--- config.mk ---
export PLATFORM = asap7
export DESIGN_NAME = nx_node_router
export DESIGN_NICKNAME = d
export VERILOG_FILES = /design/src/rtl/nx_node_router.sv
export SDC_FILE = /design/constraint.sdc
export NUM_CORES = 1
export LEC_CHECK = 0
export BUFFER_PORTS_ARGS = -buffer_cell BUFx2_ASAP7_75t_R
export CELL_PAD_IN_SITES_DETAIL_PLACEMENT = 0
export CELL_PAD_IN_SITES_GLOBAL_PLACEMENT = 1
export CORE_ASPECT_RATIO = 0.6
export CORE_UTILIZATION = 53
export CORNER = BC
export CTS_BUF_LIST = BUFx8_ASAP7_75t_R
export CTS_CLUSTER_DIAMETER = 5
export CTS_CLUSTER_SIZE = 20
export DETAILED_ROUTE_END_ITERATION = 16
export HOLD_SLACK_MARGIN = 8.0
export PLACE_DENSITY = 0.95
export SLEW_MARGIN = 20
export SYNTH_ARGS = -nofsm -noshare
export SYNTH_HDL_FRONTEND = slang
export SYNTH_SLANG_ARGS = --single-unit
--- constraint.sdc ---
# times in ps, capacitances in fF
create_clock -name i_clk -period 1440 [get_ports i_clk]
set_input_delay 144 -clock i_clk [delete_from_list [all_inputs] [get_ports i_clk]]
set_output_delay 144 -clock i_clk [all_outputs]
set_load 1 [all_outputs]
--- src/rtl/nx_node_router.sv ---
// rtl/nx_node_router.sv - mesh node router: buffered inbound links, RR crossbar, registered egress
// Optional per-destination delivery counters are built when NX_NODE_ROUTER_STATS_EN is defined.

package NXConstants;
  localparam int unsigned MESSAGE_WIDTH = 32;

  typedef struct packed {
    logic [3:0] row;
    logic [3:0] column;
  } node_id_t;

  typedef enum logic [1:0] {
    NODE_COMMAND_LOAD    = 2'd0,
    NODE_COMMAND_SIGNAL  = 2'd1,
    NODE_COMMAND_TRACE   = 2'd2,
    NODE_COMMAND_CONTROL = 2'd3
  } node_command_t;

  typedef struct packed {
    node_id_t      target;
    node_command_t command;
    logic [21:0]   payload;
  } node_message_t;
endpackage

module nx_node_router
  import NXConstants::*;
#(
  parameter int FIFO_DEPTH = 4,
  parameter int ROUTE_MODE = 0,
  parameter int MSG_W      = MESSAGE_WIDTH
) (
  input  logic                  i_clk,
  input  logic                  i_rst,
  input  node_id_t              i_node_id,
  output logic                  o_idle,
  input  logic [3:0][MSG_W-1:0] i_inbound_data,
  input  logic [3:0]            i_inbound_valid,
  output logic [3:0]            o_inbound_ready,
  output logic [3:0][MSG_W-1:0] o_outbound_data,
  output logic [3:0]            o_outbound_valid,
  input  logic [3:0]            i_outbound_ready,
  input  logic [3:0]            i_outbound_present,
  input  logic [MSG_W-1:0]      i_local_data,
  input  logic                  i_local_valid,
  output logic                  o_local_ready,
  output logic [MSG_W-1:0]      o_dcd_data,
  output logic                  o_dcd_valid,
  input  logic                  i_dcd_ready
`ifdef NX_NODE_ROUTER_STATS_EN
  ,
  output logic [4:0][15:0]      o_stat_fwd
`endif
);

  localparam int PW = $clog2(FIFO_DEPTH);
  localparam int CW = PW + 1;

  localparam logic [2:0] DIR_N = 3'd0;
  localparam logic [2:0] DIR_E = 3'd1;
  localparam logic [2:0] DIR_S = 3'd2;
  localparam logic [2:0] DIR_W = 3'd3;
  localparam logic [2:0] DIR_L = 3'd4;

  // One clockwise step when the preferred neighbour does not exist.
  function automatic logic [2:0] fallback(input logic [2:0] dir, input logic [3:0] present);
    logic [2:0] res;
    res = dir;
    if (!present[dir[1:0]]) begin
      case (dir)
        DIR_N:   res = DIR_E;
        DIR_E:   res = DIR_S;
        DIR_S:   res = DIR_W;
        default: res = DIR_N;
      endcase
    end
    return res;
  endfunction

  function automatic logic [2:0] route_dest(input logic [MSG_W-1:0] msg, input node_id_t id,
                                            input logic [3:0] present);
    node_message_t hdr;
    logic [2:0]    row_dir;
    logic [2:0]    col_dir;
    logic [2:0]    dir;
    logic          row_mis;
    logic          col_mis;
    hdr     = node_message_t'(msg[MSG_W-1 -: MESSAGE_WIDTH]);
    row_dir = (hdr.target.row < id.row) ? DIR_N : DIR_S;
    col_dir = (hdr.target.column < id.column) ? DIR_W : DIR_E;
    row_mis = (hdr.target.row != id.row);
    col_mis = (hdr.target.column != id.column);
    if (ROUTE_MODE == 0) dir = row_mis ? row_dir : col_dir;
    else                 dir = col_mis ? col_dir : row_dir;
    if (hdr.command == NODE_COMMAND_TRACE) begin
      return present[2] ? DIR_S : DIR_W;
    end
    if (!row_mis && !col_mis) begin
      return DIR_L;
    end
    return fallback(dir, present);
  endfunction

  logic [MSG_W-1:0] fifo_q    [4][FIFO_DEPTH];
  logic [MSG_W-1:0] fifo_d    [4][FIFO_DEPTH];
  logic [PW-1:0]    wr_ptr_q  [4];
  logic [PW-1:0]    wr_ptr_d  [4];
  logic [PW-1:0]    rd_ptr_q  [4];
  logic [PW-1:0]    rd_ptr_d  [4];
  logic [CW-1:0]    count_q   [4];
  logic [CW-1:0]    count_d   [4];
  logic [4:0]       hold_valid_q;
  logic [4:0]       hold_valid_d;
  logic [MSG_W-1:0] hold_data_q [5];
  logic [MSG_W-1:0] hold_data_d [5];
  logic [2:0]       rr_ptr_q;
  logic [2:0]       rr_ptr_d;

  logic [3:0]       push;
  logic [3:0]       pop;
  logic [4:0]       req_valid;
  logic [4:0]       out_ready;
  logic [4:0]       hold_free;
  logic [4:0]       eligible;
  logic [MSG_W-1:0] req_data [5];
  logic [2:0]       req_dest [5];
  logic             gnt_valid;
  logic [2:0]       gnt_idx;
  logic [2:0]       gnt_dest;
  logic [3:0]       cand;

  always_comb begin
    o_inbound_ready = '0;
    push            = '0;
    req_valid       = '0;
    out_ready       = {i_dcd_ready, i_outbound_ready};
    hold_free       = ~hold_valid_q | out_ready;
    eligible        = '0;
    for (int d = 0; d < 4; d++) begin
      // Ready reflects registered occupancy only; a same-cycle pop does not reopen a full FIFO.
      o_inbound_ready[d] = (count_q[d] != CW'(FIFO_DEPTH)) && !i_rst;
      push[d]            = i_inbound_valid[d] && o_inbound_ready[d];
      req_valid[d]       = (count_q[d] != '0);
      req_data[d]        = fifo_q[d][rd_ptr_q[d]];
    end
    req_valid[4] = i_local_valid;
    req_data[4]  = i_local_data;
    for (int r = 0; r < 5; r++) begin
      req_dest[r] = route_dest(req_data[r], i_node_id, i_outbound_present);
      eligible[r] = req_valid[r] && hold_free[req_dest[r]] && !i_rst;
    end
  end

  always_comb begin
    gnt_valid = 1'b0;
    gnt_idx   = '0;
    cand      = '0;
    for (int i = 0; i < 5; i++) begin
      cand = 4'(rr_ptr_q) + 4'(i);
      if (cand >= 4'd5) cand = cand - 4'd5;
      if (!gnt_valid && eligible[cand[2:0]]) begin
        gnt_valid = 1'b1;
        gnt_idx   = cand[2:0];
      end
    end
    gnt_dest = req_dest[gnt_idx];
    for (int d = 0; d < 4; d++) begin
      pop[d] = gnt_valid && (gnt_idx == 3'(d));
    end
    o_local_ready = gnt_valid && (gnt_idx == DIR_L);
    rr_ptr_d      = rr_ptr_q;
    if (gnt_valid) rr_ptr_d = (gnt_idx == 3'd4) ? 3'd0 : gnt_idx + 3'd1;
  end

  always_comb begin
    fifo_d = fifo_q;
    for (int d = 0; d < 4; d++) begin
      wr_ptr_d[d] = wr_ptr_q[d] + PW'(push[d]);
      rd_ptr_d[d] = rd_ptr_q[d] + PW'(pop[d]);
      count_d[d]  = count_q[d] + CW'(push[d]) - CW'(pop[d]);
      if (push[d]) fifo_d[d][wr_ptr_q[d]] = i_inbound_data[d];
    end
  end

  // Holding registers drain and reload in the same cycle for full throughput.
  always_comb begin
    hold_valid_d = hold_valid_q & ~out_ready;
    hold_data_d  = hold_data_q;
    if (gnt_valid) begin
      hold_valid_d[gnt_dest] = 1'b1;
      hold_data_d[gnt_dest]  = req_data[gnt_idx];
    end
  end

  always_ff @(posedge i_clk) begin
    if (i_rst) begin
      for (int d = 0; d < 4; d++) begin
        wr_ptr_q[d] <= '0;
        rd_ptr_q[d] <= '0;
        count_q[d]  <= '0;
      end
      hold_valid_q <= '0;
      rr_ptr_q     <= '0;
    end else begin
      wr_ptr_q     <= wr_ptr_d;
      rd_ptr_q     <= rd_ptr_d;
      count_q      <= count_d;
      hold_valid_q <= hold_valid_d;
      rr_ptr_q     <= rr_ptr_d;
    end
  end

  always_ff @(posedge i_clk) begin
    fifo_q      <= fifo_d;
    hold_data_q <= hold_data_d;
  end

  always_comb begin
    o_outbound_valid = hold_valid_q[3:0];
    for (int d = 0; d < 4; d++) o_outbound_data[d] = hold_data_q[d];
    o_dcd_valid = hold_valid_q[4];
    o_dcd_data  = hold_data_q[4];
    o_idle      = !i_local_valid && (hold_valid_q == '0);
    for (int d = 0; d < 4; d++) begin
      if (count_q[d] != '0) o_idle = 1'b0;
    end
  end

`ifdef NX_NODE_ROUTER_STATS_EN
  logic [15:0] stat_q [5];
  logic [15:0] stat_d [5];

  always_comb begin
    for (int k = 0; k < 5; k++) begin
      stat_d[k] = stat_q[k];
      if (hold_valid_q[k] && out_ready[k] && (stat_q[k] != 16'hFFFF)) stat_d[k] = stat_q[k] + 16'd1;
      o_stat_fwd[k] = stat_q[k];
    end
  end

  always_ff @(posedge i_clk) begin
    if (i_rst) begin
      for (int k = 0; k < 5; k++) stat_q[k] <= '0;
    end else begin
      stat_q <= stat_d;
    end
  end
`endif

endmodule
--- asap7_excerpts/config.mk ---
# From asap7/config.mk (excerpt)
# A value set with ?= is a default, which the design's own settings replace.
export DONT_USE_CELLS          = *x1p*_ASAP7* *xp*_ASAP7*
export DONT_USE_CELLS          += SDF* ICG*
export PLACE_DENSITY ?= 0.60
export MIN_ROUTING_LAYER       ?= M2
export MIN_CLK_ROUTING_LAYER   ?= M4
export MAX_ROUTING_LAYER       ?= M7
--- asap7_excerpts/tech.lef ---
# From asap7/lef/asap7_tech_1x_201209.lef (excerpt)
LAYER M2
  TYPE ROUTING ;
  DIRECTION HORIZONTAL ;
  WIDTH 0.018 ;
  PITCH 0.045 0.036 ;
END M2
LAYER M3
  TYPE ROUTING ;
  DIRECTION VERTICAL ;
  PITCH 0.036 ;
  WIDTH 0.018 ;
END M3
LAYER M4
  TYPE ROUTING ;
  DIRECTION HORIZONTAL ;
  PITCH 0.048 ;
  WIDTH 0.024 ;
END M4
LAYER M5
  TYPE ROUTING ;
  DIRECTION VERTICAL ;
  PITCH 0.048 ;
  WIDTH 0.024 ;
END M5
LAYER M6
  TYPE ROUTING ;
  DIRECTION HORIZONTAL ;
  PITCH 0.064 ;
  WIDTH 0.032 ;
END M6
LAYER M7
  TYPE ROUTING ;
  DIRECTION VERTICAL ;
  PITCH 0.064 ;
  WIDTH 0.032 ;
  TYPE ROUTING ;
  DIRECTION VERTICAL ;
END M7
# From asap7/lef/asap7sc7p5t_28_R_1x_220121a.lef (excerpt)
SITE asap7sc7p5t
  CLASS CORE ;
  SIZE 0.054 BY 0.270 ;
END asap7sc7p5t
--- asap7_excerpts/setRC.tcl ---
# From asap7/setRC.tcl (excerpt)
# Resistance in kohm and capacitance in fF, per um of wire. Final timing uses extracted values instead.
set_layer_rc -layer M2 -resistance 4.62311E-02 -capacitance 1.84542E-01
set_layer_rc -layer M3 -resistance 3.63251E-02 -capacitance 1.53955E-01
set_layer_rc -layer M4 -resistance 2.03083E-02 -capacitance 1.89434E-01
set_layer_rc -layer M5 -resistance 1.93005E-02 -capacitance 1.71593E-01
set_layer_rc -layer M6 -resistance 1.18619E-02 -capacitance 1.76146E-01
set_layer_rc -layer M7 -resistance 1.25311E-02 -capacitance 1.47030E-01
set_wire_rc -signal -resistance 3.23151E-02 -capacitance 1.73323E-01
set_wire_rc -clock -resistance 5.13971E-02 -capacitance 1.44549E-01
--- asap7_excerpts/cells.lib ---
/* Excerpt of the cell library that the flow read, with its values unchanged. It holds, for a
   selection of cell families, the type with the most instances after synthesis of the first run. It
   also covers part of the worst setup path after layout of the first run. Delay tables are given
   for some arcs of that path, cut to the rows and columns near its slews and loads. Of an arc's
   conditions, only those that set its delay on the path are kept. Units and nominal conditions, the
   same in each file, are given once. Other cells, attributes and tables are omitted. */
/* asap7/lib/NLDM/asap7sc7p5t_AO_RVT_FF_nldm_211120.lib.gz */
library (asap7sc7p5t_AO_RVT_FF_nldm_211120) {
  delay_model : table_lookup;
  capacitive_load_unit (1,ff);
  leakage_power_unit : "1pW";
  time_unit : "1ps";
  voltage_unit : "1V";
  input_threshold_pct_fall : 50;
  input_threshold_pct_rise : 50;
  nom_temperature : 0;
  nom_voltage : 0.77;
  output_threshold_pct_fall : 50;
  output_threshold_pct_rise : 50;
  slew_lower_threshold_pct_fall : 10;
  slew_lower_threshold_pct_rise : 10;
  slew_upper_threshold_pct_fall : 90;
  slew_upper_threshold_pct_rise : 90;
  operating_conditions (PVT_0P77V_0C) {
    process : 1;
    temperature : 0;
    voltage : 0.77;
  }
  lu_table_template (delay_template_7x7_x1) {
    variable_1 : input_net_transition;
    variable_2 : total_output_net_capacitance;
  }
  cell (AO21x1_ASAP7_75t_R) {
    area : 0.08748;
    leakage_power () {
      value : 82.0151;
    }
    pin (Y) {
      direction : output;
      function : "(A1 * A2) + (B)";
    }
    pin (A1) {
      direction : input;
      capacitance : 0.620008;
    }
    pin (A2) {
      direction : input;
      capacitance : 0.634173;
    }
    pin (B) {
      direction : input;
      capacitance : 0.634463;
    }
  }
  cell (AO222x2_ASAP7_75t_R) {
    area : 0.17496;
    pin (Y) {
      direction : output;
      function : "(A1 * A2) + (B1 * B2) + (C1 * C2)";
      timing () {
        related_pin : "C1";
        timing_sense : positive_unate;
        timing_type : combinational;
        when : "(A1 * !A2 * B1 * !B2 * C2)";
        cell_fall (delay_template_7x7_x1) {
          index_1 ("20, 40");
          index_2 ("1.44, 2.88, 5.76");
          values ( \
            "31.8992, 35.0029, 39.9473", \
            "37.9912, 40.8461, 45.8018" \
          );
        }
      }
    }
    pin (A1) {
      direction : input;
      capacitance : 0.612009;
    }
    pin (A2) {
      direction : input;
      capacitance : 0.577875;
    }
    pin (B1) {
      direction : input;
      capacitance : 0.608173;
    }
    pin (B2) {
      direction : input;
      capacitance : 0.561761;
    }
    pin (C1) {
      direction : input;
      capacitance : 0.652363;
    }
    pin (C2) {
      direction : input;
      capacitance : 0.609353;
    }
  }
}
/* asap7/lib/NLDM/asap7sc7p5t_INVBUF_RVT_FF_nldm_220122.lib.gz */
library (asap7sc7p5t_INVBUF_RVT_FF_nldm_211120) {
  lu_table_template (delay_template_7x7_x1) {
    variable_1 : input_net_transition;
    variable_2 : total_output_net_capacitance;
  }
  cell (BUFx2_ASAP7_75t_R) {
    area : 0.0729;
    leakage_power () {
      value : 86.9786;
    }
    pin (Y) {
      direction : output;
      function : "A";
    }
    pin (A) {
      direction : input;
      capacitance : 0.577042;
    }
  }
  cell (INVx1_ASAP7_75t_R) {
    area : 0.04374;
    leakage_power () {
      value : 32.6162;
    }
    pin (Y) {
      direction : output;
      function : "!A";
      timing () {
        related_pin : "A";
        timing_sense : negative_unate;
        timing_type : combinational;
        cell_fall (delay_template_7x7_x1) {
          index_1 ("80, 160, 320");
          index_2 ("11.52, 23.04, 46.08");
          values ( \
            "53.035, 80.1167, 133.667", \
            "69.4384, 104.651, 159.314", \
            "90.5531, 137.12, 207.424" \
          );
        }
      }
    }
    pin (A) {
      direction : input;
      capacitance : 0.683716;
    }
  }
}
/* asap7/lib/NLDM/asap7sc7p5t_SIMPLE_RVT_FF_nldm_211120.lib.gz */
library (asap7sc7p5t_SIMPLE_RVT_FF_nldm_250407) {
  lu_table_template (delay_template_7x7) {
    variable_1 : input_net_transition;
    variable_2 : total_output_net_capacitance;
  }
  cell (AND4x1_ASAP7_75t_R) {
    area : 0.10206;
    pin (Y) {
      direction : output;
      function : "(A * B * C * D)";
      timing () {
        related_pin : "B";
        timing_sense : positive_unate;
        timing_type : combinational;
        cell_rise (delay_template_7x7) {
          index_1 ("160, 320");
          index_2 ("0.72, 1.44");
          values ( \
            "37.8233, 40.9792", \
            "48.0208, 51.5069" \
          );
        }
      }
    }
    pin (A) {
      direction : input;
      capacitance : 0.65759;
    }
    pin (B) {
      direction : input;
      capacitance : 0.613859;
    }
    pin (C) {
      direction : input;
      capacitance : 0.612111;
    }
    pin (D) {
      direction : input;
      capacitance : 0.630056;
    }
  }
  cell (NAND2x1_ASAP7_75t_R) {
    area : 0.08748;
    pin (Y) {
      direction : output;
      function : "(!A) + (!B)";
      timing () {
        related_pin : "A";
        timing_sense : negative_unate;
        timing_type : combinational;
        cell_fall (delay_template_7x7) {
          index_1 ("5, 10, 20, 40");
          index_2 ("2.88, 5.76");
          values ( \
            "10.1039, 15.9125", \
            "11.166, 17.006", \
            "12.9468, 19.0134", \
            "15.4823, 22.4075" \
          );
        }
      }
    }
    pin (A) {
      direction : input;
      capacitance : 1.07898;
    }
    pin (B) {
      direction : input;
      capacitance : 1.08055;
    }
  }
  cell (NOR2x1_ASAP7_75t_R) {
    area : 0.08748;
    cell_leakage_power : 45.8729;
    leakage_power () {
      value : 45.8729;
    }
    pin (Y) {
      direction : output;
      function : "(!A * !B)";
    }
    pin (A) {
      direction : input;
      capacitance : 1.08944;
    }
    pin (B) {
      direction : input;
      capacitance : 1.10419;
    }
  }
  cell (OR4x1_ASAP7_75t_R) {
    area : 0.10206;
    pin (Y) {
      direction : output;
      function : "(A) + (B) + (C) + (D)";
      timing () {
        related_pin : "D";
        timing_sense : positive_unate;
        timing_type : combinational;
        cell_fall (delay_template_7x7) {
          index_1 ("5, 10, 20");
          index_2 ("1.44, 2.88");
          values ( \
            "28.3551, 33.0621", \
            "29.148, 33.85", \
            "30.6621, 35.3639" \
          );
        }
      }
    }
    pin (A) {
      direction : input;
      capacitance : 0.65693;
    }
    pin (B) {
      direction : input;
      capacitance : 0.613645;
    }
    pin (C) {
      direction : input;
      capacitance : 0.612334;
    }
    pin (D) {
      direction : input;
      capacitance : 0.630443;
    }
  }
}
/* asap7/lib/NLDM/asap7sc7p5t_SEQ_RVT_FF_nldm_220123.lib */
library (asap7sc7p5t_SEQ_RVT_FF_nldm_220123) {
  lu_table_template (delay_template_7x7) {
    variable_1 : input_net_transition;
    variable_2 : total_output_net_capacitance;
  }
  cell (DFFHQNx1_ASAP7_75t_R) {
    area : 0.2916;
    leakage_power () {
      value : 150.698;
    }
    pin (QN) {
      direction : output;
      function : "IQN";
      timing () {
        related_pin : "CLK";
        timing_sense : non_unate;
        timing_type : rising_edge;
        cell_rise (delay_template_7x7) {
          index_1 ("5, 10, 20");
          index_2 ("23.04, 46.08");
          values ( \
            "98.0141, 158.312", \
            "99.5755, 159.863", \
            "102.15, 162.447" \
          );
        }
      }
    }
    pin (CLK) {
      direction : input;
      capacitance : 0.52201;
    }
    pin (D) {
      direction : input;
      capacitance : 0.62135;
    }
    ff (IQN,IQNN) {
      clocked_on : "CLK";
      next_state : "!D";
    }
  }
}
# Cells and area after synthesis of the first run, for the excerpt's cell types
[synth_cells_by_type] lib_cell="DFFHQNx1" n=708 area_um2=206.453
[synth_cells_by_type] lib_cell="AO21x1" n=687 area_um2=60.099
[synth_cells_by_type] lib_cell="NOR2x1" n=595 area_um2=52.051
[synth_cells_by_type] lib_cell="INVx1" n=354 area_um2=15.484
[synth_cells_by_type] lib_cell="BUFx2" n=238 area_um2=17.350
[synth_cells_by_type] lib_cell="NAND2x1" n=204 area_um2=17.846
[synth_cells_by_type] lib_cell="AND4x1" n=81 area_um2=8.267
[synth_cells_by_type] lib_cell="OR4x1" n=70 area_um2=7.144
[synth_cells_by_type] lib_cell="AO222x2" n=4 area_um2=0.700
[synth_cells_by_type] lib_cell="types not in the excerpt (43)" n=1151 area_um2=140.274
[synth_cells_by_type] lib_cell="all cells" n=4092 area_um2=525.667

# Slew, load and delay along the final worst setup path of the first run
# Extracted parasitics: loads include the wires, and delays are computed at the effective capacitance, not at the whole load.
[layout_path_start] path_type="register to register" launch_clk_at_ps=72.5
[layout_path_arcs] lib_cell="DFFHQNx1" pins="CLK -> QN" edge_in_out="rise -> rise" wire_delay_in_ps=0.0 in_slew_ps=12.5 output_load_fF=31.10 arc_delay_ps=114.3
[layout_path_arcs] lib_cell="INVx1" pins="A -> Y" edge_in_out="rise -> fall" wire_delay_in_ps=6.6 in_slew_ps=204.4 output_load_fF=24.07 arc_delay_ps=112.7
[layout_path_arcs] lib_cell="OA211x2" pins="C -> Y" edge_in_out="fall -> fall" wire_delay_in_ps=4.5 in_slew_ps=163.8 output_load_fF=5.07 arc_delay_ps=76.3
[layout_path_arcs] lib_cell="OA21x2" pins="A1 -> Y" edge_in_out="fall -> fall" wire_delay_in_ps=0.6 in_slew_ps=25.5 output_load_fF=0.70 arc_delay_ps=19.9
[layout_path_arcs] lib_cell="OA21x2" pins="A1 -> Y" edge_in_out="fall -> fall" wire_delay_in_ps=0.0 in_slew_ps=6.6 output_load_fF=3.79 arc_delay_ps=20.9
[layout_path_arcs] lib_cell="AND3x1" pins="C -> Y" edge_in_out="fall -> fall" wire_delay_in_ps=0.5 in_slew_ps=14.6 output_load_fF=3.91 arc_delay_ps=22.1
[layout_path_arcs] lib_cell="AO32x1" pins="A2 -> Y" edge_in_out="fall -> fall" wire_delay_in_ps=0.2 in_slew_ps=22.6 output_load_fF=2.01 arc_delay_ps=28.2
[layout_path_arcs] lib_cell="OR5x1" pins="E -> Y" edge_in_out="fall -> fall" wire_delay_in_ps=0.2 in_slew_ps=15.5 output_load_fF=4.97 arc_delay_ps=47.2
[layout_path_arcs] lib_cell="NAND2x1" pins="A -> Y" edge_in_out="fall -> rise" wire_delay_in_ps=0.7 in_slew_ps=35.0 output_load_fF=1.60 arc_delay_ps=18.9
[layout_path_arcs] lib_cell="AO21x1" pins="A1 -> Y" edge_in_out="rise -> rise" wire_delay_in_ps=0.1 in_slew_ps=20.6 output_load_fF=1.88 arc_delay_ps=18.2
[layout_path_arcs] lib_cell="NAND2x1" pins="A -> Y" edge_in_out="rise -> fall" wire_delay_in_ps=0.1 in_slew_ps=14.8 output_load_fF=3.86 arc_delay_ps=13.7
[layout_path_arcs] lib_cell="AO222x2" pins="C1 -> Y" edge_in_out="fall -> fall" wire_delay_in_ps=0.8 in_slew_ps=23.0 output_load_fF=1.92 arc_delay_ps=33.8
[layout_path_arcs] lib_cell="AND2x2" pins="A -> Y" edge_in_out="fall -> fall" wire_delay_in_ps=0.2 in_slew_ps=12.6 output_load_fF=2.17 arc_delay_ps=18.5
[layout_path_arcs] lib_cell="OR4x1" pins="D -> Y" edge_in_out="fall -> fall" wire_delay_in_ps=0.1 in_slew_ps=9.2 output_load_fF=2.81 arc_delay_ps=33.4
[layout_path_arcs] lib_cell="AND3x1" pins="C -> Y" edge_in_out="fall -> fall" wire_delay_in_ps=0.2 in_slew_ps=20.9 output_load_fF=9.18 arc_delay_ps=35.0
[layout_path_arcs] lib_cell="AOI22x1" pins="A1 -> Y" edge_in_out="fall -> rise" wire_delay_in_ps=2.0 in_slew_ps=51.4 output_load_fF=26.73 arc_delay_ps=79.7
[layout_path_arcs] lib_cell="BUFx3" pins="A -> Y" edge_in_out="rise -> rise" wire_delay_in_ps=20.5 in_slew_ps=185.6 output_load_fF=32.62 arc_delay_ps=55.6
[layout_path_arcs] lib_cell="AO22x1" pins="A2 -> Y" edge_in_out="rise -> rise" wire_delay_in_ps=4.2 in_slew_ps=77.8 output_load_fF=2.45 arc_delay_ps=35.1
[layout_path_arcs] lib_cell="OA22x2" pins="B1 -> Y" edge_in_out="rise -> rise" wire_delay_in_ps=0.4 in_slew_ps=20.9 output_load_fF=32.98 arc_delay_ps=56.4
[layout_path_arcs] lib_cell="BUFx3" pins="A -> Y" edge_in_out="rise -> rise" wire_delay_in_ps=11.8 in_slew_ps=115.9 output_load_fF=66.21 arc_delay_ps=68.3
[layout_path_arcs] lib_cell="AND4x1" pins="B -> Y" edge_in_out="rise -> rise" wire_delay_in_ps=32.2 in_slew_ps=179.3 output_load_fF=1.36 arc_delay_ps=41.9
[layout_path_arcs] lib_cell="AOI21x1" pins="B -> Y" edge_in_out="rise -> fall" wire_delay_in_ps=0.1 in_slew_ps=17.1 output_load_fF=0.69 arc_delay_ps=7.6
[layout_path_end] arrival_ps=1116.2 required_ps=1507.5 slack_ps=391.3

==> impl_metrics.env, run 1 <==
export IMPL_cp_top_family="compound AO/OA/AOI/OAI gates"
export IMPL_clockBufferDepth=3
export IMPL_syn_instance_count=4092
export IMPL_crit_buf_inv=3
export IMPL_finalClockSkew_ps=8.518
export IMPL_crit_slowest_cell="DFFHQNx1"
export IMPL_slew_headroom=0.09769
export IMPL_via_count=37510
export IMPL_die_area_sq_um=1126
export IMPL_critical_path_max_stage_delay_ps=114
export IMPL_grt_max_degree=87
export IMPL_ios=355
export IMPL_status="finished, final reports clean"
export IMPL_start_util=0.5327
export IMPL_hp_class="flip-flop to flip-flop"
export IMPL_finalSetupViolCount=0
export IMPL_antennaDiodeCount=0
export IMPL_wl_m2_mm=4.928
export IMPL_max_slew_worst_pin_slew_ps=288.7
export IMPL_clk_pin_slew_ps=17
export IMPL_core_sq_um=986.8
export IMPL_ys_seq_area_frac=0.3927
export IMPL_overflow=0
export IMPL_htreeDepth=3
export IMPL_holdBufCountCts=0
export IMPL_report_final_slew_viol_count=0
export IMPL_wl_per_cell_um=2.852
export IMPL_cp_required_ps=1507
export IMPL_clkLatencyLatePin_ps=77
export IMPL_avgSynthCellArea_sq_um=0.1285
export IMPL_viasPerCell=8.304
export IMPL_grt_pass1_vias=32180
export IMPL_row_count=90
export IMPL_synth_seq_cells=708
export IMPL_drive_above_1_share=0.2533
export IMPL_max_cap_violations=0
export IMPL_fin_tns_setup_ps=0
export IMPL_min_period_over_period=0.7283
export IMPL_crit_chain="INVx1, OA211x2, OA21x2, OA21x2, AND3x1, AO32x1, OR5x1, NAND2x1, AO21x1, NAND2x1, AO222x2, AND2x2, OR4x1, AND3x1, AOI22x1, BUFx3, AO22x1, OA22x2, BUFx3, AND4x1, AOI21x1"
export IMPL_drc=0
export IMPL_min_period_ps=1049
export IMPL_grt_pass1_wl_mm=18.89
export IMPL_root_buffer="BUFx8"
export IMPL_die_x_um=42.66
export IMPL_numPortBuffers=354
export IMPL_crit_type="flip-flop to flip-flop"
export IMPL_die_y_um=26.39
export IMPL_place_congestion=0.6304
export IMPL_cp_max_fo=86
export IMPL_ant_nets=0
export IMPL_ys_async_sr_fraction=0
export IMPL_synth_main_ff_cell="DFFHQNx1"
export IMPL_worstSetupEndpointType="flip-flop"
export IMPL_synth_nets=4280
export IMPL_first_iter_violations=865
export IMPL_ys_warn_count=1
export IMPL_dr_wl_m4_mm=1.826
export IMPL_cts_buffers=67
export IMPL_nets=4430
export IMPL_syn_area_sq_um=525.7
export IMPL_wl_m3_mm=5.407
export IMPL_max_freq_mhz=953.6
export IMPL_grt_usage=0.1339
export IMPL_cts_sinks=708
export IMPL_synth_cell_types=52
export IMPL_wl_mm=12.88
export IMPL_rsz0062_at_grt="false"
export IMPL_postCtsSetupRepairBufs=0
export IMPL_cts_tree="done"
export IMPL_area_delta_synth_final_pct=6.188
export IMPL_start_kind="flip-flop"
export IMPL_ctsResizeCount=0
export IMPL_worstPathArrival_ps=1116
export IMPL_dp_hpwl_mm=9.209
export IMPL_hold_viol_final=0
export IMPL_drtPass1Iterations=4
==> worst reg2reg max path: stages (launching register included) <==
cell	delay (ps)
DFFHQNx1	114
INVx1	119
OA211x2	81
OA21x2	21
OA21x2	21
AND3x1	23
AO32x1	28
OR5x1	47
NAND2x1	20
AO21x1	18
NAND2x1	14
AO222x2	35
AND2x2	19
OR4x1	33
AND3x1	35
AOI22x1	82
BUFx3	76
AO22x1	39
OA22x2	57
BUFx3	80
AND4x1	74
AOI21x1	8
==> per-layer routing <==
layer,vias up,GRT usage,share of wire
M4,438,0.05514,0.14
M6,0,0.001268,0.0011
M5,10,0.04599,0.055
M2,20240,0.3323,0.38
M7,-,0,0
M3,2639,0.2299,0.42
M1,14180,-,-
==> worst paths after layout <==
path,endpoint,slack [ps],depth (start not counted),startpoint
hold reg to reg,o_outbound_data[68],35,1,o_outbound_data[68]
setup / recovery,o_outbound_data[10],391,21,rd_ptr_q[7]
hold / removal,o_outbound_data[68],35,1,o_outbound_data[68]
setup reg to reg,o_outbound_data[10],391,21,rd_ptr_q[7]
==> Yosys cell counts (27+ instances only) <==
cell / count / area, sq um
AND2x2: 93 / 8.136
AND3x1: 53 / 4.636
AND4x1: 81 / 8.267
AO211x2: 39 / 9.098
AO21x1: 687 / 60.10
AO31x2: 27 / 6.299
AOI21x1: 95 / 11.08
AOI22x1: 61 / 8.894
BUFx2: 238 / 17.35
BUFx3: 43 / 3.762
DFFHQNx1: 708 / 206.5
INVx1: 354 / 15.48
NAND2x1: 204 / 17.85
NOR2x1: 595 / 52.05
OA211x2: 153 / 17.85
OA21x2: 46 / 4.695
OAI21x1: 182 / 21.23
OR2x2: 124 / 10.85
OR3x1: 30 / 2.624
OR4x1: 70 / 7.144
XNOR2x2: 35 / 5.613
==> cells in the final DEF, fill, tap and decap left out, types with 15 or more instances in the layout <==
| cell | netlist | layout |
|---|---|---|
| DFFHQNx1 | 708 | 704 |
| AO21x1 | 687 | 686 |
| NOR2x1 | 595 | 595 |
| INVx1 | 354 | 358 |
| BUFx2 | 238 | 354 |
| NAND2x1 | 204 | 204 |
| OAI21x1 | 182 | 182 |
| OA211x2 | 153 | 153 |
| OR2x2 | 124 | 124 |
| AOI21x1 | 95 | 95 |
| AND2x2 | 93 | 93 |
| AND4x1 | 81 | 81 |
| BUFx8 | 0 | 73 |
| OR4x1 | 70 | 70 |
| AOI22x1 | 61 | 61 |
| OA21x2 | 46 | 46 |
| AO211x2 | 39 | 39 |
| AND3x1 | 53 | 39 |
| XNOR2x2 | 35 | 35 |
| OR3x1 | 30 | 30 |
| AO31x2 | 27 | 27 |
| BUFx3 | 43 | 26 |
| AO32x1 | 20 | 20 |
| AOI211x1 | 16 | 16 |
| AND3x2 | 1 | 15 |
==> stage by stage <==
step | worst slack [ps] | instances | area (sq um) | hold slack, ps | utilization
after global placement | 440.6 | 4393 | 536.1 | 34.83 | 0.5432
after detailed placement | 426.4 | 4393 | 536.1 | 34.95 | 0.5432
after floorplan | 716.3 | 4092 | 525.7 | 34.02 | -
final | 391.3 | 4517 | 558.2 | 35.01 | 0.5657
after global routing | 366.2 | 4517 | 558.2 | 35.51 | 0.5657
after CTS | 431.1 | 4511 | 556.3 | 35.19 | 0.5637
==> cell families after synthesis <==
family / synth area share
buffers and inverters: 0.07680
AOI/OAI and AO/OA: 0.2893
DFF: 0.3927
and+or+nand+nor: 0.2218
adders and majority gates: 0.004299
xor gates and xnor gates: 0.01503
==> registers in the layout (all words and copies together) (netlist names) <==
register / flops
rd_ptr_q: 8
o_outbound_data: 128
hold_valid_q: 5
wr_ptr_q: 8
count_q: 12
fifo_q: 512
rr_ptr_q: 3
o_dcd_data: 32
==> final cells by class <==
type                            instances  area, sq um
Clock buffer                           73        12.77
Clock inverter                         45        7.436
Fill cell                            4984        428.6
Inverter                              359        15.82
Multi-Input combinational cell       2720        279.1
Sequential cell                       708        206.5
Tap cell                              226        6.590
Timing Repair Buffer                  386        30.01
Power of run 1 is not shown: default switching activity piles up to over one toggle a cycle in this logic, so the estimate is an artifact.
==> run 2: changes to the inputs <==
--- a/config.mk
+++ b/config.mk
@@ -9,14 +9,14 @@
 export CELL_PAD_IN_SITES_DETAIL_PLACEMENT = 0
 export CELL_PAD_IN_SITES_GLOBAL_PLACEMENT = 1
 export CORE_ASPECT_RATIO = 0.6
-export CORE_UTILIZATION = 53
+export CORE_UTILIZATION = 44
 export CORNER = BC
 export CTS_BUF_LIST = BUFx8_ASAP7_75t_R
 export CTS_CLUSTER_DIAMETER = 5
 export CTS_CLUSTER_SIZE = 20
 export DETAILED_ROUTE_END_ITERATION = 16
 export HOLD_SLACK_MARGIN = 8.0
-export PLACE_DENSITY = 0.95
+export PLACE_DENSITY = 0.91
 export SLEW_MARGIN = 20
 export SYNTH_ARGS = -nofsm -noshare
 export SYNTH_HDL_FRONTEND = slang
==> constraint.sdc (replaced) <==
# times in ps, capacitances in fF
create_clock -name i_clk -period 917 [get_ports i_clk]
set_input_delay 91.7 -clock i_clk [delete_from_list [all_inputs] [get_ports i_clk]]
set_output_delay 91.7 -clock i_clk [all_outputs]
set_load 1 [all_outputs]
==> impl_metrics.env, run 2 (same netlist as run 1, synthesis figures left out) <==
export IMPL_cp_max_fo=64
export IMPL_clkLatencyLatePin_ps=77
export IMPL_fin_tns_setup_ps=0
export IMPL_dp_hpwl_mm=9.469
export IMPL_finalSetupViolCount=0
export IMPL_via_count=37690
export IMPL_largest_register_ffs=512
export IMPL_max_freq_mhz=1248
export IMPL_antennaDiodeCount=0
export IMPL_viasPerCell=8.233
export IMPL_final_cell_mix="DFFHQNx1, AO21x1, NOR2x1"
export IMPL_crit_type="flip-flop to flip-flop"
export IMPL_start_kind="flip-flop"
export IMPL_core_sq_um=1179
export IMPL_nets=4456
export IMPL_worstPathArrival_ps=861
export IMPL_rsz0062_at_grt="false"
export IMPL_cts_tree="done"
export IMPL_wl_mm=13.27
export IMPL_ant_nets=0
export IMPL_hp_class="input port to flip-flop"
export IMPL_dp_cells=4422
export IMPL_worstSetupEndpointType="flip-flop"
export IMPL_stdcell_count=4578
export IMPL_clk_pin_slew_ps=17
export IMPL_drc=0
export IMPL_cts_buffers=78
export IMPL_area_delta_synth_final_pct=8.063
export IMPL_max_slew_worst_pin_slew_ps=254.3
export IMPL_ios=355
export IMPL_grt_usage=0.1147
export IMPL_cts_sinks=708
export IMPL_hold_viol_final=0
export IMPL_first_iter_violations=981
export IMPL_min_period_over_period=0.8739
export IMPL_place_congestion=0.6013
export IMPL_holdBufCountCts=0
export IMPL_grt_max_degree=101
export IMPL_clockBufferDepth=3
export IMPL_die_area_sq_um=1341
export IMPL_htreeDepth=3
export IMPL_grt_pass1_wl_mm=19.28
export IMPL_min_period_ps=801.3
export IMPL_overflow=0
export IMPL_status="finished, final reports clean"
export IMPL_die_y_um=28.77
export IMPL_max_cap_violations=0
export IMPL_report_final_slew_viol_count=0
export IMPL_row_count=98
export IMPL_postCtsSetupRepairBufs=0
export IMPL_n_fill_cell=5644
export IMPL_ctsResizeCount=0
export IMPL_numPortBuffers=354
export IMPL_root_buffer="BUFx8"
export IMPL_largest_register="fifo_q"
export IMPL_start_util=0.4459
export IMPL_grt_pass1_vias=32470
export IMPL_wl_per_cell_um=2.899
export IMPL_drtPass1Iterations=4
export IMPL_cp_required_ps=977
export IMPL_slew_headroom=0.2054
export IMPL_die_x_um=46.62
export IMPL_drive_above_1_share=0.2611
export IMPL_layout_commonest_cell="DFFHQNx1"
export IMPL_finalClockSkew_ps=9.187
[run 2: cell type report]
cell class,count,area (sq um),area share
Sequential cell,708,206.5,0.3635
Clock buffer,80,14.00,0.02464
Multi-Input combinational cell,2720,279.1,0.4913
Timing Repair Buffer,401,32.83,0.05780
Tap cell,246,7.173,0.01263
Inverter,359,15.82,0.02785
Clock inverter,64,12.66,0.02228
[run 2: stage by stage]
stage | setup slack [ps] | hold WS, ps | utilization | cell area (sq um)
final | 115.7 | 30.48 | 0.4819 | 568.1
after global routing | 103.8 | 23.47 | 0.4819 | 568.1
after CTS | 138.5 | 22.89 | 0.4786 | 564.2
after detailed placement | 139.5 | 34.85 | 0.4560 | 537.6
after global placement | 146.4 | 34.71 | 0.4560 | 537.6
after floorplan | 246.5 | 34.02 | - | 525.7
[run 2: path summary, 6_finish.rpt]
kind,start,endpoint,slack (ps),depth (start not counted)
setup / recovery,rd_ptr_q[3],o_outbound_data[101],116,20
hold / removal,i_inbound_data[38],fifo_q[294],30,2
setup reg to reg,rd_ptr_q[3],o_outbound_data[101],116,20
hold reg to reg,o_outbound_data[109],o_outbound_data[109],35,1
[run 2: worst max-delay path, cell delays in order, from the launching register on]
cell      delay [ps]
DFFHQNx1          40
INVx1             68
OA211x2           70
OR3x1             25
AOI22x1           23
AND2x2            24
AND3x1            19
AOI211x1          36
AO21x1            27
AO32x1            27
AO221x1           30
AO32x1            28
AO221x2           34
AO221x1           28
AO21x2            28
OA211x2           69
AO32x1            45
OA31x2            22
BUFx3             40
OR4x1             48
OAI21x1            7
[run 2: metal layers]
layer	wire, um	global-route usage
M2	5140	0.2756
M6	14	0
M3	5489	0.1983
M7	0	0
M4	1748	0.04972
M5	878	0.04570
Power of run 2 is left out for the same reason.
==> run 3: changes to the inputs <==
--- a/config.mk
+++ b/config.mk
@@ -15,6 +15,7 @@
 export CTS_CLUSTER_DIAMETER = 5
 export CTS_CLUSTER_SIZE = 20
 export DETAILED_ROUTE_END_ITERATION = 16
+export GPL_TIMING_DRIVEN = 0
 export HOLD_SLACK_MARGIN = 8.0
 export PLACE_DENSITY = 0.91
 export SLEW_MARGIN = 20
==> impl_metrics.env, run 3 (same netlist as run 1, synthesis figures left out) <==
export IMPL_status="finished, final reports clean"
export IMPL_worstRegToRegCells=25
export IMPL_drc=0
export IMPL_clkLatencyLatePin_ps=79
export IMPL_ios=355
export IMPL_cts_sinks=708
export IMPL_max_slew_worst_pin_slew_ps=82.23
export IMPL_max_freq_mhz=1306
export IMPL_slew_headroom=0.7430
export IMPL_n_fill_cell=5762
export IMPL_clockBufferDepth=3
export IMPL_r2r_end="count_q[11]"
export IMPL_cp_required_ps=825
export IMPL_wl_mm=14.96
export IMPL_dp_hpwl_mm=11.41
export IMPL_final_cell_mix="DFFHQNx1, AO21x1, NOR2x1"
export IMPL_hp_class="input port to flip-flop"
export IMPL_cp_endpoint="o_local_ready"
export IMPL_start_kind="flip-flop"
export IMPL_rsz0062_at_grt="false"
export IMPL_die_y_um=28.77
export IMPL_antennaDiodeCount=0
export IMPL_final_seq_area_sq_um=206.5
export IMPL_largest_register_ffs=512
export IMPL_first_iter_violations=963
export IMPL_dp_cells=4687
export IMPL_stdcell_count=4838
export IMPL_cts_tree="done"
export IMPL_grt_pass1_wl_mm=21.28
export IMPL_drive_above_1_share=0.2986
export IMPL_ant_nets=0
export IMPL_report_final_slew_viol_count=0
export IMPL_ctsResizeCount=0
export IMPL_min_from="i_inbound_data[6]"
export IMPL_cp_max_fo=10
export IMPL_multiInputGateArea_sq_um=278.8
export IMPL_holdBufCountCts=0
export IMPL_reg2reg_slack_ps=209
export IMPL_r2r_start="rd_ptr_q[7]"
export IMPL_worstPathArrival_ps=674
export IMPL_min_period_ps=765.5
export IMPL_nets=4713
export IMPL_via_count=40660
export IMPL_area_delta_synth_final_pct=11.23
export IMPL_row_count=98
export IMPL_layout_commonest_cell="DFFHQNx1"
export IMPL_crit_type="flip-flop to output port"
export IMPL_overflow=0
export IMPL_grt_pass1_vias=34610
export IMPL_wl_per_cell_um=3.091
export IMPL_largest_register="fifo_q"
export IMPL_max_cap_violations=0
export IMPL_finalClockSkew_ps=9.553
export IMPL_fin_tns_setup_ps=0
export IMPL_die_x_um=46.62
export IMPL_crit_path_start="rd_ptr_q[7]"
export IMPL_root_buffer="BUFx8"
export IMPL_hold_viol_final=0
export IMPL_grt_usage=0.1298
export IMPL_postCtsSetupRepairBufs=0
export IMPL_finalSetupViolCount=0
export IMPL_htreeDepth=3
export IMPL_worstSetupEndpointType="output port"
export IMPL_start_util=0.4459
export IMPL_clk_pin_slew_ps=17
export IMPL_grt_max_degree=21
export IMPL_place_congestion=0.6212
export IMPL_cts_buffers=82
export IMPL_min_period_over_period=0.8348
export IMPL_numPortBuffers=349
export IMPL_die_area_sq_um=1341
export IMPL_core_sq_um=1179
export IMPL_drtPass1Iterations=4
export IMPL_viasPerCell=8.403
run 3: cell count changes in the layout (fill, tap and decap cells not counted), moves of 8 or more:
cell and delta:
BUFx16f -12, AND3x1 +14, BUFx3 +10, BUFx6f +20, BUFx2 +233, AND3x2 -14
INVx2 +8
run 3: layer usage:
layer,wire (um),track usage,vias to the layer above
M1,-,-,14760
M2,5732,0.3259,22000
M3,6193,0.2240,3436
M4,2178,0.04750,453
M5,834,0.04534,8
M6,17,0.0009589,0
M7,0,0,-
run 3: layout make-up:
type,count,share of cell area
Clock inverter,65,0.01947
Clock buffer,86,0.02573
Tap cell,246,0.01227
Sequential cell,708,0.3531
Inverter,359,0.02705
Buffer,305,0.04199
Timing Repair Buffer,349,0.04351
Multi-Input combinational cell,2720,0.4769
run 3: worst min-delay path by stage:
stage,to,slack [ps],depth (start not counted)
4_1_cts,fifo_q[455],23,2
5_1_grt,fifo_q[485],19,2
3_5_place_dp,o_outbound_data[108],35,1
2_1_floorplan,o_outbound_data[127],34,1
3_3_place_gp,o_outbound_data[114],35,1
6_report,fifo_q[390],27,2
run 3: metrics by stage:
step / area [sq um] / hold WS (ps) / setup WS (ps) / utilization
after floorplan: 525.7 / 34.02 / 246.5 / -
after detailed placement: 558.3 / 34.90 / 183.5 / 0.4736
after global placement: 558.3 / 34.76 / 187.7 / 0.4736
final: 584.7 / 27.06 / 151.5 / 0.4960
after global routing: 584.7 / 19.07 / 140.8 / 0.4960
after CTS: 584.7 / 23.48 / 162.6 / 0.4960
run 3: worst max-delay path: stages (launching register included):
cell and delay, ps:
DFFHQNx1 57, INVx1 21, BUFx2 29, OA211x2 34, AO21x1 27, AND2x2 28
OR5x1 36, NOR2x1 24, OR5x1 34, AND4x1 28, NOR3x1 18, AND4x1 21
AO211x2 23, AOI211x1 17, AND3x2 34, AND4x1 32, NOR3x2 25, INVx3 16
BUFx3 25, BUFx2 30, BUFx2 21
Power of run 3 is left out for the same reason.
